$ cat src/rtl/wb_trace_buffer.sv
// wb_trace_buffer
//   Commit-trace capture for the MEM/WB stage. Each register-file write to a
//   non-zero destination is stamped with a free-running 16-bit cycle counter
//   and pushed into a circular FIFO, drained through a valid/ready port.
//
// Ports
//   clk, reset                 pipeline clock, async active-high reset
//   wwreg, wmtoreg, wdest,     MEM/WB write-back fields being observed
//   walu, wdo
//   arm, disarm, flush         single-cycle control pulses
//   rd_ready                   consumer accepts the head entry
//   rd_valid, rd_cycle,        head entry (all zero while FIFO is empty)
//   rd_reg, rd_value
//   count                      occupancy 0..DEPTH
//   overflow                   sticky drop indicator
//   state                      0 = IDLE, 1 = RUN, 2 = HALT
module wb_trace_buffer #(
    parameter int unsigned DEPTH  = 16,
    parameter int unsigned ADDR_W = 4
) (
    input  logic              clk,
    input  logic              reset,
    input  logic              wwreg,
    input  logic              wmtoreg,
    input  logic [5:0]        wdest,
    input  logic [31:0]       walu,
    input  logic [31:0]       wdo,
    input  logic              arm,
    input  logic              disarm,
    input  logic              flush,
    input  logic              rd_ready,
    output logic              rd_valid,
    output logic [15:0]       rd_cycle,
    output logic [4:0]        rd_reg,
    output logic [31:0]       rd_value,
    output logic [ADDR_W:0]   count,
    output logic              overflow,
    output logic [1:0]        state
);

    typedef enum logic [1:0] {
        S_IDLE = 2'd0,
        S_RUN  = 2'd1,
        S_HALT = 2'd2
    } state_e;

    localparam logic [ADDR_W:0] FULL_CNT = (ADDR_W + 1)'(DEPTH);

    state_e              state_q, state_d;
    logic [15:0]         cycle_q;
    logic [ADDR_W-1:0]   wr_ptr_q, wr_ptr_d;
    logic [ADDR_W-1:0]   rd_ptr_q, rd_ptr_d;
    logic [ADDR_W:0]     count_q, count_d;
    logic                ovf_q, ovf_d;

    logic [15:0]         mem_cyc [DEPTH];
    logic [4:0]          mem_reg [DEPTH];
    logic [31:0]         mem_val [DEPTH];

    logic                is_event, full, pop, capture, push, drop;
    logic [31:0]         wb_value;

    // Only the low five destination bits name an architectural register.
    logic                unused_wdest_hi;
    assign unused_wdest_hi = wdest[5];

    always_comb begin
        is_event = wwreg && (wdest[4:0] != 5'd0);
        wb_value = wmtoreg ? wdo : walu;
        full     = (count_q == FULL_CNT);
        pop      = (count_q != '0) && rd_ready;
        // Events coinciding with any control pulse are never captured; flush
        // additionally discards the pop of its cycle.
        capture  = (state_q == S_RUN) && is_event && !arm && !disarm && !flush;
        push     = capture && (!full || pop);
        drop     = capture && full && !pop;
    end

    always_comb begin
        state_d = state_q;
        if (disarm)
            state_d = S_IDLE;
        else if (arm)
            state_d = S_RUN;
        else if (flush && state_q == S_HALT)
            state_d = S_RUN;
        else if (drop)
            state_d = S_HALT;
    end

    always_comb begin
        wr_ptr_d = wr_ptr_q;
        rd_ptr_d = rd_ptr_q;
        count_d  = count_q;
        ovf_d    = ovf_q | drop;
        if (flush) begin
            wr_ptr_d = '0;
            rd_ptr_d = '0;
            count_d  = '0;
            ovf_d    = 1'b0;
        end else begin
            if (push) wr_ptr_d = wr_ptr_q + ADDR_W'(1);
            if (pop)  rd_ptr_d = rd_ptr_q + ADDR_W'(1);
            case ({push, pop})
                2'b10:   count_d = count_q + (ADDR_W + 1)'(1);
                2'b01:   count_d = count_q - (ADDR_W + 1)'(1);
                default: count_d = count_q;
            endcase
        end
    end

    always_ff @(posedge clk or posedge reset) begin
        if (reset) begin
            state_q  <= S_IDLE;
            cycle_q  <= '0;
            wr_ptr_q <= '0;
            rd_ptr_q <= '0;
            count_q  <= '0;
            ovf_q    <= 1'b0;
        end else begin
            state_q  <= state_d;
            cycle_q  <= cycle_q + 16'd1;
            wr_ptr_q <= wr_ptr_d;
            rd_ptr_q <= rd_ptr_d;
            count_q  <= count_d;
            ovf_q    <= ovf_d;
        end
    end

    // Storage is not reset; the read mux below hides stale contents.
    always_ff @(posedge clk) begin
        if (push && !flush) begin
            mem_cyc[wr_ptr_q] <= cycle_q;
            mem_reg[wr_ptr_q] <= wdest[4:0];
            mem_val[wr_ptr_q] <= wb_value;
        end
    end

    always_comb begin
        rd_valid = (count_q != '0);
        rd_cycle = rd_valid ? mem_cyc[rd_ptr_q] : '0;
        rd_reg   = rd_valid ? mem_reg[rd_ptr_q] : '0;
        rd_value = rd_valid ? mem_val[rd_ptr_q] : '0;
        count    = count_q;
        overflow = ovf_q;
        state    = state_q;
    end

endmodule
$ cat config.mk
export PLATFORM = ihp-sg13g2
export DESIGN_NAME = wb_trace_buffer
export DESIGN_NICKNAME = d
export VERILOG_FILES = /design/src/rtl/wb_trace_buffer.sv
export SDC_FILE = /design/constraint.sdc
export NUM_CORES = 1
export LEC_CHECK = 0
export BUFFER_PORTS_ARGS = -buffer_cell sg13g2_buf_2
export CELL_PAD_IN_SITES_DETAIL_PLACEMENT = 1
export CELL_PAD_IN_SITES_GLOBAL_PLACEMENT = 1
export CORE_ASPECT_RATIO = 0.7
export CORE_UTILIZATION = 38
export CTS_BUF_LIST = sg13g2_buf_2
export CTS_CLUSTER_SIZE = 5
export DETAILED_ROUTE_END_ITERATION = 8
export PLACE_DENSITY_LB_ADDON = 0.25
export SLEW_MARGIN = 20
export SYNTH_ARGS = -nofsm -noshare
export SYNTH_HDL_FRONTEND = slang
export SYNTH_SLANG_ARGS = --single-unit
$ cat constraint.sdc
create_clock -name clk -period 1.7 [get_ports clk]
set_input_delay 0.425 -clock clk [delete_from_list [all_inputs] [get_ports clk]]
set_output_delay 0.425 -clock clk [all_outputs]
set_load 0.05 [all_outputs]
### After elaboration in Yosys (flattened, before gate mapping)

Memories as Yosys holds them, arrays and structs flattened.
Cells that the tools add are included.

| cells by class | value |
|---|---|
| $mul | 0 |
| multiplexer cells | 17 |
| equal/unequal tests | 5 |
| order comparisons | 0 |
| add/sub/neg operators | 5 |
| div/mod/pow operators | 0 |
| bitwise logic cells | 1 |
| shift-type cells | 0 |
| reduce and logical (&&, ||, !) cells | 23 |

Operators with widths:

| cell | count |
|---|---|
| 2-to-1 mux 32 bit | 2 |
| adder 16 x 1 -> 16 bit, second input constant | 1 |
| 2-to-1 mux 16 bit | 1 |
| 2-to-1 mux 4 bit | 4 |
| logical AND 1 bit | 11 |
| 2-to-1 mux 5 bit | 2 |
| one-hot mux 5 bit (2 select lines) | 1 |
| nonzero test 5 bit | 2 |
| adder 4 x 1 -> 4 bit, second input constant | 2 |
| 2-to-1 mux 2 bit | 4 |
| adder 5 x 1 -> 5 bit, second input constant | 1 |
| == test 5 bit, second input constant | 1 |
| zero test 1 bit | 5 |
| subtractor 5 x 1 -> 5 bit, second input constant | 1 |
| == test 2 x 1 -> 1 bit, second input constant | 2 |
| == test 2 bit, second input constant | 2 |
| nonzero test 2 bit | 2 |
| nonzero test 4 bit | 1 |
| 2-to-1 mux 1 bit | 3 |
| nonzero test 3 bit | 1 |
| logical OR 1 bit | 1 |
| OR 1 bit | 1 |

| word-level totals | value |
|---|---|
| bits in latches | 0 |
| bits of input ports | 78 |
| logic and storage cells | 60 |
| memories | 3 |
| output and inout port bits | 62 |
| RAM bits | 848 |
| ROM bits | 0 |
| bits in registers | 32 |

Memory list:

| name | words | width | read ports | clocked after Yosys merged registers in | wr ports | line | text |
|---|---|---|---|---|---|---|---|
| mem_val | 16 | 32 | 1 | 0 | 1 | 58 | `logic [31:0] mem_val [DEPTH];` |
| mem_cyc | 16 | 16 | 1 | 0 | 1 | 56 | `logic [15:0] mem_cyc [DEPTH];` |
| mem_reg | 16 | 5 | 1 | 0 | 1 | 57 | `logic [4:0] mem_reg [DEPTH];` |

### Depth between registers and ports, before layout

Gate-level depths: netlist (run 1).

| depth | value |
|---|---|
| word-level depth | 12 |
| gate-level depth with buffers | 10 |
| depth with buffers taken out | 5 |

### Least setup slack after synthesis (run 1)

OpenSTA, ideal clock, no wires.

| path | value |
|---|---|
| kind | flip-flop to output port |
| start point | reg count_q[1], in the netlist count[1] |
| end point | out rd_cycle[0] |
| arrival time | 1.382 ns |
| cell stages (with the launch flop) | 10 |
| data required time | 1.275 ns |
| setup slack | -0.107 ns |
| path buffers | 4 |
| path through | dfrbpq_1 > buf_8 > nor4_2 > nand2_1 > buf_2 > and2_1 > buf_2 > buf_2 > nand2_1 > o21ai_1 |

| between the ends | value |
|---|---|
| cells in the longest elaborated chain, start to end | 2 |

Ends and longest elaborated chain:

| item | line | text |
|---|---|---|
| from (decl) | 53 | `logic [ADDR_W:0] count_q, count_d;` |
| from (signal assigned) | 125 | `count_q <= count_d;` |
| nonzero test 5 bit | 140 | `rd_valid = (count_q != '0);` |
| 2-to-1 mux 16 bit | 141 | `rd_cycle = rd_valid ? mem_cyc[rd_ptr_q] : '0;` |
| to (decl) | 33 | `output logic [15:0] rd_cycle,` |

No other way between the ends.

### Final worst setup path (run 1)

| path | value |
|---|---|
| start point | reg rd_ptr_q[2] |
| end point | out rd_value[11] |

| between the ends | value |
|---|---|
| cells in the longest elaborated chain, start to end | 2 |

Ends and longest elaborated chain:

| item | line | text |
|---|---|---|
| from (decl) | 52 | `logic [ADDR_W-1:0] rd_ptr_q, rd_ptr_d;` |
| from (signal assigned) | 124 | `rd_ptr_q <= rd_ptr_d;` |
| memory (16 x 32 bit) | -- |  |
| 2-to-1 mux 32 bit | 143 | `rd_value = rd_valid ? mem_val[rd_ptr_q] : '0;` |
| to (decl) | 35 | `output logic [31:0] rd_value,` |

No other way between the ends.

==> results.ini, run 1 <==
[placement]
placedCellCount=4612
io_buffers=138
preCtsSetupSlack_ns=-0.349
routabilityCongestion=0.467
post-dp-hpwl_um=126000

[grt]
grt_pass1_wl_um=249000
antenna_found_initial=1
grtUsageTotal_pct=9.26
grt_pass1_vias=31900
grt-ovfl-total=0
grt_max_degree=17

[detailed_routing]
drt_iter0_markers=1046
wl_per_cell_um=32.9
wl_um=170000
postRouteAntennaNets=0
viasPerCell=5.52
drc=0
vias=28600
firstDrtPassIters=5

[pwr]
p_leak_uw=6.48
p_per_area_nw_per_um2=459
ir_worst_vdd_mv=10.1

[synth]
syn_area_um2=75400
ys_seq_area_share_pct=57.2
synth-seq-cells=880
ys.flop_type=dfrbpq_1
syn_inst=3303
avgSynthCellArea_um2=22.8
synth.distinct_cells=34
synth-warning-count=1

[sta]
grt_setup_unrepaired=yes
finalHoldViolations=0
max_freq_mhz=387
drv_fanout=1
slew_violations=0
max-slew-margin-rel_pct=82.8
skew_ns=0.0582
setup_violations=71
max_slew.worst_pin.slew_ns=0.431
period_share_pct=152
finalCriticalPeriod_ns=2.58
fin_ws_ns=-0.884

[floorplan]
rows=98
tap_cells=0
start_util_pct=38.3
placeableCoreArea_um2=197000
die_w_um=567
die-area_um2=231000
io_pins=140
dieHeight_um=408

[worst_hold_path]
whs_path_depth=4
hp-start=wmtoreg
worstHoldEndpoint=mem_val[0][0]
hp-class=in -> reg

[layout]
area_growth_pct=29.5
fin_util_pct=49.5
fillers=12200
drive_above_1_share_pct=19.7
final_cells=5173
n_antenna_cell=0
largest_reg_flops=512
fin_nets=5116

[clock_network]
clock_latency_ns=0.84
cts-buffers-inserted=253
cts_tree=done
cts_buffer_depth=4
cts.sinks=880
clockRootBuffer=buf_2
cts_max_level=5
clk_pin_slew_worst_paths_ns=0.07

[worst_setup_path]
worstReg2RegEnd=mem_val[10][5]
critPathKind=reg -> out
endpoint_kind=output pin
worstReg2RegStart=state[1]
path_max_fanout=6
worstPathCellList=buf_2 > buf_8 > buf_16 > mux4_1 > nor2b_2 > a21oi_2 > o21ai_1 > buf_4
slowest_stage=dfrbpq_2
r2r_slack_ns=-0.04
required_ns=1.27
crit_arrival_ns=2.16
start_kind=register
cpPeakStageDelay_ns=0.26
ff2ff_path_depth=11

[run_status]
status=finished, violations left
violations=max-fanout violations, negative setup slack

[job]
maxCapViolCount=0

## layer usage
layer,share of wire [%],wire (um),track usage [%],up-vias
Metal5,0.021,35,0,-
Metal4,0.57,971,0,4
Metal3,49,83500,17.1,150
Metal2,50,85600,20.1,13200
Metal1,-,-,-,15300
## layout make-up
class / instances / area [um^2] / share of cell area (%)
Tie cell: 848 / 6150 / 6.31
Clock buffer: 268 / 2430 / 2.49
Multi-Input combinational cell: 2007 / 27800 / 28.5
Inverter: 40 / 218 / 0.223
Sequential cell: 880 / 43100 / 44.2
Clock inverter: 122 / 688 / 0.705
Timing Repair Buffer: 1008 / 17100 / 17.6
## placed cells by master, fill, tap and decap left out, types with 8 or more instances in the layout
cell,n
nor2b_1,67
buf_8,218
nor2_1,147
buf_1,283
inv_1,151
xor2_1,8
and2_1,16
mux4_1,225
buf_2,458
a21oi_2,17
nand2_2,40
o21ai_1,419
nand3_1,11
buf_4,118
nand4_1,15
tiehi,848
dlygate4sd3_1,87
dfrbpq_2,10
inv_2,10
buf_16,112
nor2b_2,16
a21oi_1,191
mux2_1,391
xnor2_1,13
dfrbpq_1,870
nand2_1,394
## worst max-delay path, delay by kind of cell (launching register included)
| family | cells | cell delay, ns |
|---|---|---|
| flops | 1 | 0.26 |
| mux | 1 | 0.20 |
| buf+inv | 4 | 0.50 |
| simple gates | 1 | 0.11 |
| compound gates | 2 | 0.25 |
## report_power, final
| part | internal [uW] | switching [uW] |
|---|---|---|
| combinational | 4080 | 3460 |
| sequential | 28200 | 120 |
| clock | 3330 | 5580 |
| total | 35600 | 9160 |
## how the worst max path moves through the flow
stage	from	end	slack, ns
after floorplan	count[2]	rd_cycle[0]	-0.01
after global placement	arm	mem_cyc[0][5]	-0.34
after detailed placement	arm	mem_val[8][7]	-0.35
after CTS	rd_ptr_q[2]	rd_cycle[0]	-0.97
after global routing	count[2]	rd_value[15]	-1.15
final	rd_ptr_q[2]	rd_value[11]	-0.88
## through the flow
stage                     power [uW]  cell area [um^2]  setup TNS (ns)  hold WS, ns
after floorplan                32700             81600          -0.548        0.262
after global placement         35300             88900         -117.31        0.270
after detailed placement       35300             88900         -132.26        0.275
after CTS                      44400             94200          -48.64      0.00226
after global routing           46300             97600          -75.42      0.00220
final                          44800             97600          -43.31        0.132
## cells by family after synthesis
| family | Yosys count | share of synthesized area (%) |
|---|---|---|
| compound gates | 631 | 7.62 |
| simple gates | 739 | 7.68 |
| other cells | 1 | 0.00963 |
| xor+xnor | 21 | 0.404 |
| mux | 616 | 20.8 |
| flops | 880 | 57.2 |
| buf+inv | 415 | 6.29 |
## cell usage after synthesis (3+ instances only)
library cell	number	share of area, %
a21oi_1	207	2.5
and2_1	23	0.28
and4_1	5	0.096
buf_1	152	1.5
buf_2	91	1.1
buf_4	57	1.1
buf_8	75	2.3
dfrbpq_1	880	57
inv_1	40	0.29
mux2_1	391	9.4
mux4_1	225	11
nand2_1	432	4.2
nand2b_1	3	0.036
nand3_1	11	0.13
nand4_1	15	0.22
nor2_1	147	1.4
nor2b_1	82	0.99
nor4_1	6	0.087
o21ai_1	419	5.0
or4_1	4	0.077
xnor2_1	13	0.25
xor2_1	8	0.15
## repair_timing
item                                    CTS  global route
hold buffers                             75            12
resized for setup                       122           296
hold endpoints to repair                226            59
setup buffers                             9            86
endpoints found under the setup margin  171           336
pin swaps                                18           145
Power figures use the tool's default switching activity.
==> run 2: changes to the inputs <==
Settings changed: ABC_AREA from default to 1.
Clock period 1.7 ns to 2.1 ns, I/O delays scaled along.
==> results.ini, run 2 <==
[run_status]
status=finished, violations left
violations=max-fanout violations, negative setup slack

[layout]
drive_above_1_share_pct=16.6
final_cell_mix=873 x dfrbpq_1, 848 x tiehi, 621 x o21ai_1
fin_area_um2=98300
fin_nets=6413
area_growth_pct=26.8
n_antenna_cell=0
mostFrequentLayoutCell=dfrbpq_1
largest_reg_flops=512

[worst_setup_path]
worstReg2RegStart=state[0]
r2r_slack_ns=0.19
path_buf_inv=8
ff2ff_path_depth=13
crit_arrival_ns=2.27
start_kind=register
worstPathCellList=buf_16 > inv_16 > buf_4 > buf_16 > buf_16 > buf_16 > buf_1 > o21ai_1 > a21o_1 > nand4_1 > and3_2 > buf_8
cpPeakStageDelay_ns=0.23
worstReg2RegEnd=mem_val[0][3]
cpMostUsedCell=buf_16
path_max_fanout=8
worst_path_dominant_cell_family=buffers and inverters
slowest_stage=dfrbpq_2
endpoint_kind=output pin
required_ns=1.57
critPathKind=reg -> out

[detailed_routing]
wl_per_cell_um=31.3
metal4_length_um=2910
viasPerCell=5.54
postRouteAntennaNets=0
wl_um=203000
drc=0
metal3_length_um=96500
drt_iter0_markers=1520
maxUsedRoutingLayer=Metal5
metal2_length_um=103000
vias=35800
firstDrtPassIters=5

[floorplan]
placeableCoreArea_um2=202000
io_pins=140
die-area_um2=238000
dieHeight_um=413
die_w_um=575
rows=99
tap_cells=0
start_util_pct=38.4

[synth]
synth-seq-cells=880
synthTopCellsByArea=dfrbpq_1 56%, o21ai_1 7.3%, a21oi_1 7.0%
syn_inst=4651
yosys.cell_count.top_type=dfrbpq_1
synth-warning-count=1
synth_top_area_share_pct=55.6
netlist.top_cell.by_area=dfrbpq_1
avgSynthCellArea_um2=16.7
synth.distinct_cells=31
ys_seq_area_share_pct=55.6
ys.flop_type=dfrbpq_1
synthTopCellsByCount=880 x dfrbpq_1, 621 x o21ai_1, 600 x a21oi_1
syn_area_um2=77600

[clock_network]
clk_pin_slew_worst_paths_ns=0.07
cts.sinks=880
cts_max_level=5
cts-buffers-inserted=259
clockRootBuffer=buf_2
cts_buffer_depth=4
cts_tree=done
clock_latency_ns=0.84

[sta]
max_freq_mhz=358
skew_ns=0.0369
grt_setup_unrepaired=yes
slew_violations=0
finalCriticalPeriod_ns=2.79
max-slew-margin-rel_pct=82.2
finalHoldViolations=0
drv_fanout=1
max_slew.worst_pin.slew_ns=0.447
period_share_pct=133
fin_ws_ns=-0.692
setup_violations=54

[placement]
io_buffers=138
routabilityCongestion=0.486
preCtsSetupSlack_ns=-0.198
placed_area_um2=89100
post-dp-hpwl_um=150000

[pwr]
p_leak_uw=6.47
ir_worst_vdd_mv=15.6
totalPowerFinal_uw=38300
p_per_area_nw_per_um2=390

[grt]
grtUsageTotal_pct=10.7
grt_pass1_vias=38700
grt-ovfl-total=0
grt_max_degree=17
antenna_found_initial=1
grt_pass1_wl_um=296000

[worst_hold_path]
whs_path_depth=4
worstHoldEndpoint=mem_val[9][11]
hp-class=in -> reg
hp-start=walu[11]

[job]
maxCapViolCount=0

## run 2: cell count changes in the layout (fill, tap and decap cells not counted), moves of 54 or more
cell      previous run  this run
inv_1              151       502
a21oi_1            191       504
mux4_1             225         0
o21ai_1            419       621
nand3_1             11       202
nor2_1             147       324
nand2b_1             2       150
mux2_1             391       265
nand2_1            394       518
a21oi_2             17        96
buf_1              283       347
buf_8              218       164
## run 2: how the worst max path moves through the flow
stage	from	endpoint	slack, ns	depth (start not counted)
floorplan	rd_ptr_q[2]	rd_value[26]	0.14	7
global placement	rd_ptr_q[2]	rd_cycle[12]	-0.14	9
detailed placement	rd_ptr_q[2]	rd_cycle[6]	-0.20	11
CTS	rd_ptr_q[2]	rd_cycle[12]	-0.76	10
global route	rd_ptr_q[2]	rd_cycle[6]	-0.95	12
finish	rd_ptr_q[2]	rd_cycle[8]	-0.69	12
## run 2: stage by stage
stage / hold slack [ns] / instances / util, % / setup TNS, ns
floorplan: 0.260 / 5498 / - / 0
finish: 0.143 / 6468 / 48.7 / -32.68
detailed placement: 0.275 / 5972 / 44.1 / -4.49
global placement: 0.270 / 5970 / 44.1 / -0.908
CTS: 0.0118 / 6423 / 47.9 / -36.75
global route: 0.00752 / 6468 / 48.7 / -46.96
## run 2: cells by family (layout without fill, tap and decap cells)
family | after synthesis | count (layout) | synth area share (%)
AO/OA/AOI/OAI | 1330 | 1330 | 16.1
AND/OR/NAND/NOR | 1324 | 1324 | 13.8
flip-flops | 880 | 880 | 55.6
buffers and inverters | 840 | 1810 | 8.17
multiplexers | 265 | 265 | 6.20
XOR/XNOR | 11 | 11 | 0.206
other | 1 | 848 | 0.00936
## run 2: power by group
group / switching, uW / internal [uW]
registers: 92.4 / 22100
clock network: 4520 / 2730
logic: 5080 / 3850
total: 9690 / 28600
## run 2: final cells by class
| class | instances | area (um^2) |
|---|---|---|
| tie cells | 848 | 6150 |
| inverters | 395 | 2210 |
| flip-flops and latches | 880 | 43100 |
| clock inverters | 121 | 666 |
| multi-input cells | 2930 | 28800 |
| fillers | 13600 | 104000 |
| repair buffers | 1021 | 14900 |
| clock buffers | 273 | 2480 |
## run 2: per-layer routing
metal / up-vias / GRT usage (%)
Metal5: - / 0
Metal4: 2 / 0.0585
Metal3: 382 / 19.0
Metal2: 16700 / 24.2
Metal1: 18700 / -
## run 2: timing repair
action	4_1_cts	5_1_grt
pin swaps	103	116
gates resized for setup	516	129
hold buffers	30	18
setup buffers	29	34
endpoints found under the setup margin	54	56
hold endpoints to repair	40	20
gates cloned	0	0
## run 2: worst min-delay path, stage by stage
cell and delay (ns):
buf_2 0.06, mux2_1 0.22, nor2_1 0.09, a21oi_1 0.04
==> run 3: changes to the inputs <==
Settings changed: ABC_AREA 1 to default.
==> results.ini, run 3 (synthesized netlist as in run 1, its figures left out) <==
[worst_hold_path]
hp-start=walu[31]
hp-class=in -> reg
whs_path_depth=5

[placement]
post-dp-hpwl_um=121000
routabilityCongestion=0.464
io_buffers=138
preCtsSetupSlack_ns=-0.0925

[layout]
largest_reg_flops=512
area_growth_pct=21.6
mostFrequentLayoutCell=dfrbpq_1
fin_nets=4922
drive_above_1_share_pct=16.6
fin_util_pct=46.5
final_cell_mix=876 x dfrbpq_1, 848 x tiehi, 463 x buf_2
fillers=12600

[floorplan]
rows=98
tap_cells=0
die_w_um=567
die-area_um2=231000
start_util_pct=38.3
placeableCoreArea_um2=197000
io_pins=140
dieHeight_um=408

[detailed_routing]
drc=0
postRouteAntennaNets=0
drt_iter0_markers=1003
wl_per_cell_um=32.8
wl_um=163000
firstDrtPassIters=5
viasPerCell=5.58
metal2_length_um=80000
metal3_length_um=82500
metal4_length_um=717
vias=27800

[job]
maxCapViolCount=0

[sta]
grt_setup_unrepaired=yes
max_slew.worst_pin.slew_ns=0.461
skew_ns=0.0513
setup_violations=54
finalHoldViolations=0
max-slew-margin-rel_pct=81.6
fin_ws_ns=-0.588
slew_violations=0
period_share_pct=128
drv_fanout=1
max_freq_mhz=372
finalCriticalPeriod_ns=2.69

[run_status]
violations=max-fanout violations, negative setup slack
status=finished, violations left

[clock_network]
clk_pin_slew_worst_paths_ns=0.06
cts_buffer_depth=4
clockRootBuffer=buf_2
cts.sinks=880
cts-buffers-inserted=251
clock_latency_ns=0.82
cts_max_level=5
cts_tree=done

[grt]
antenna_found_initial=1
grt_max_degree=17
grt_pass1_vias=31100
grtUsageTotal_pct=8.99
grt-ovfl-total=0
grt_pass1_wl_um=241000

[worst_setup_path]
start_kind=register
path_buf_inv=5
endpoint_kind=output pin
slowest_stage=dfrbpq_2
worstPathCellList=buf_16 > buf_1 > buf_8 > buf_16 > mux4_1 > mux4_1 > and2_2 > buf_8
worst_path_dominant_cell_family=buffers and inverters
cpPeakStageDelay_ns=0.29
critPathKind=reg -> out
ff2ff_path_depth=8
startpoint=rd_ptr_q[2]
crit_arrival_ns=2.16
worstReg2RegStart=count[0]
required_ns=1.57
cp.depth=8
path_max_fanout=8

[pwr]
p_per_area_nw_per_um2=389
p_leak_uw=6.73
ir_worst_vdd_mv=5.28

## run 3: worst paths after layout
| kind | to | slack (ns) |
|---|---|---|
| worst max-delay path | rd_reg[0] | -0.59 |
| worst min register to register | mem_val[11][2] | 0.29 |
| worst min-delay path | mem_val[1][31] | 0.12 |
| max in group asynchronous | count[2] | 1.52 |
| min in group asynchronous | cycle_q[10] | 0.29 |
| worst max register to register | mem_val[9][10] | 0.18 |
## run 3: where the power goes
part,internal [uW],total (uW),switching (uW)
combinational,2890,5600,2700
clock,2630,7130,4490
sequential,22800,22900,95.3
total,28300,35600,7290
## run 3: cell type report
cell class	instances	area, um^2	area share, %
Clock buffer	261	2370	2.58
Multi-Input combinational cell	2007	27800	30.3
Tie cell	848	6150	6.72
Sequential cell	880	43100	47.0
Inverter	40	218	0.238
Timing Repair Buffer	816	11300	12.3
Antenna cell	1	5.44	0.00594
Clock inverter	124	689	0.752
## run 3: routing by layer
layer	vias up	part of all wire, %	global-route usage [%]
Metal3	116	51	16.8
Metal4	2	0.44	0
Metal5	-	0.0025	0
Metal2	12800	49	19.2
Metal1	14800	-	-
## run 3: repair_timing
item	4_1_cts	5_1_grt
setup buffers	30	20
pin swaps	34	42
hold buffers	12	26
hold endpoints to repair	29	58
setup endpoints to repair	54	57
cloned	0	0
resized for setup	221	98
## run 3: worst register-to-register path: stages, from the launching register on
cell and delay, ns:
dfrbpq_2 0.20, nor4_2 0.22, buf_1 0.18, and2_1 0.23
or4_1 0.44, buf_4 0.28, buf_8 0.12, nand2_1 0.06
o21ai_1 0.05
## run 3: per-stage QoR
step	hold slack, ns	TNS, ns	power, uW	cell area, um^2	instances
after CTS	0.00524	-35.19	35500	90400	4935
after detailed placement	0.275	-1.11	28200	84800	4508
after floorplan	0.262	0	26500	81500	4150
after global routing	-0.0177	-44.51	36800	91600	4977
final	0.116	-26.91	35600	91600	4977
after global placement	0.271	-0.994	28100	84800	4508
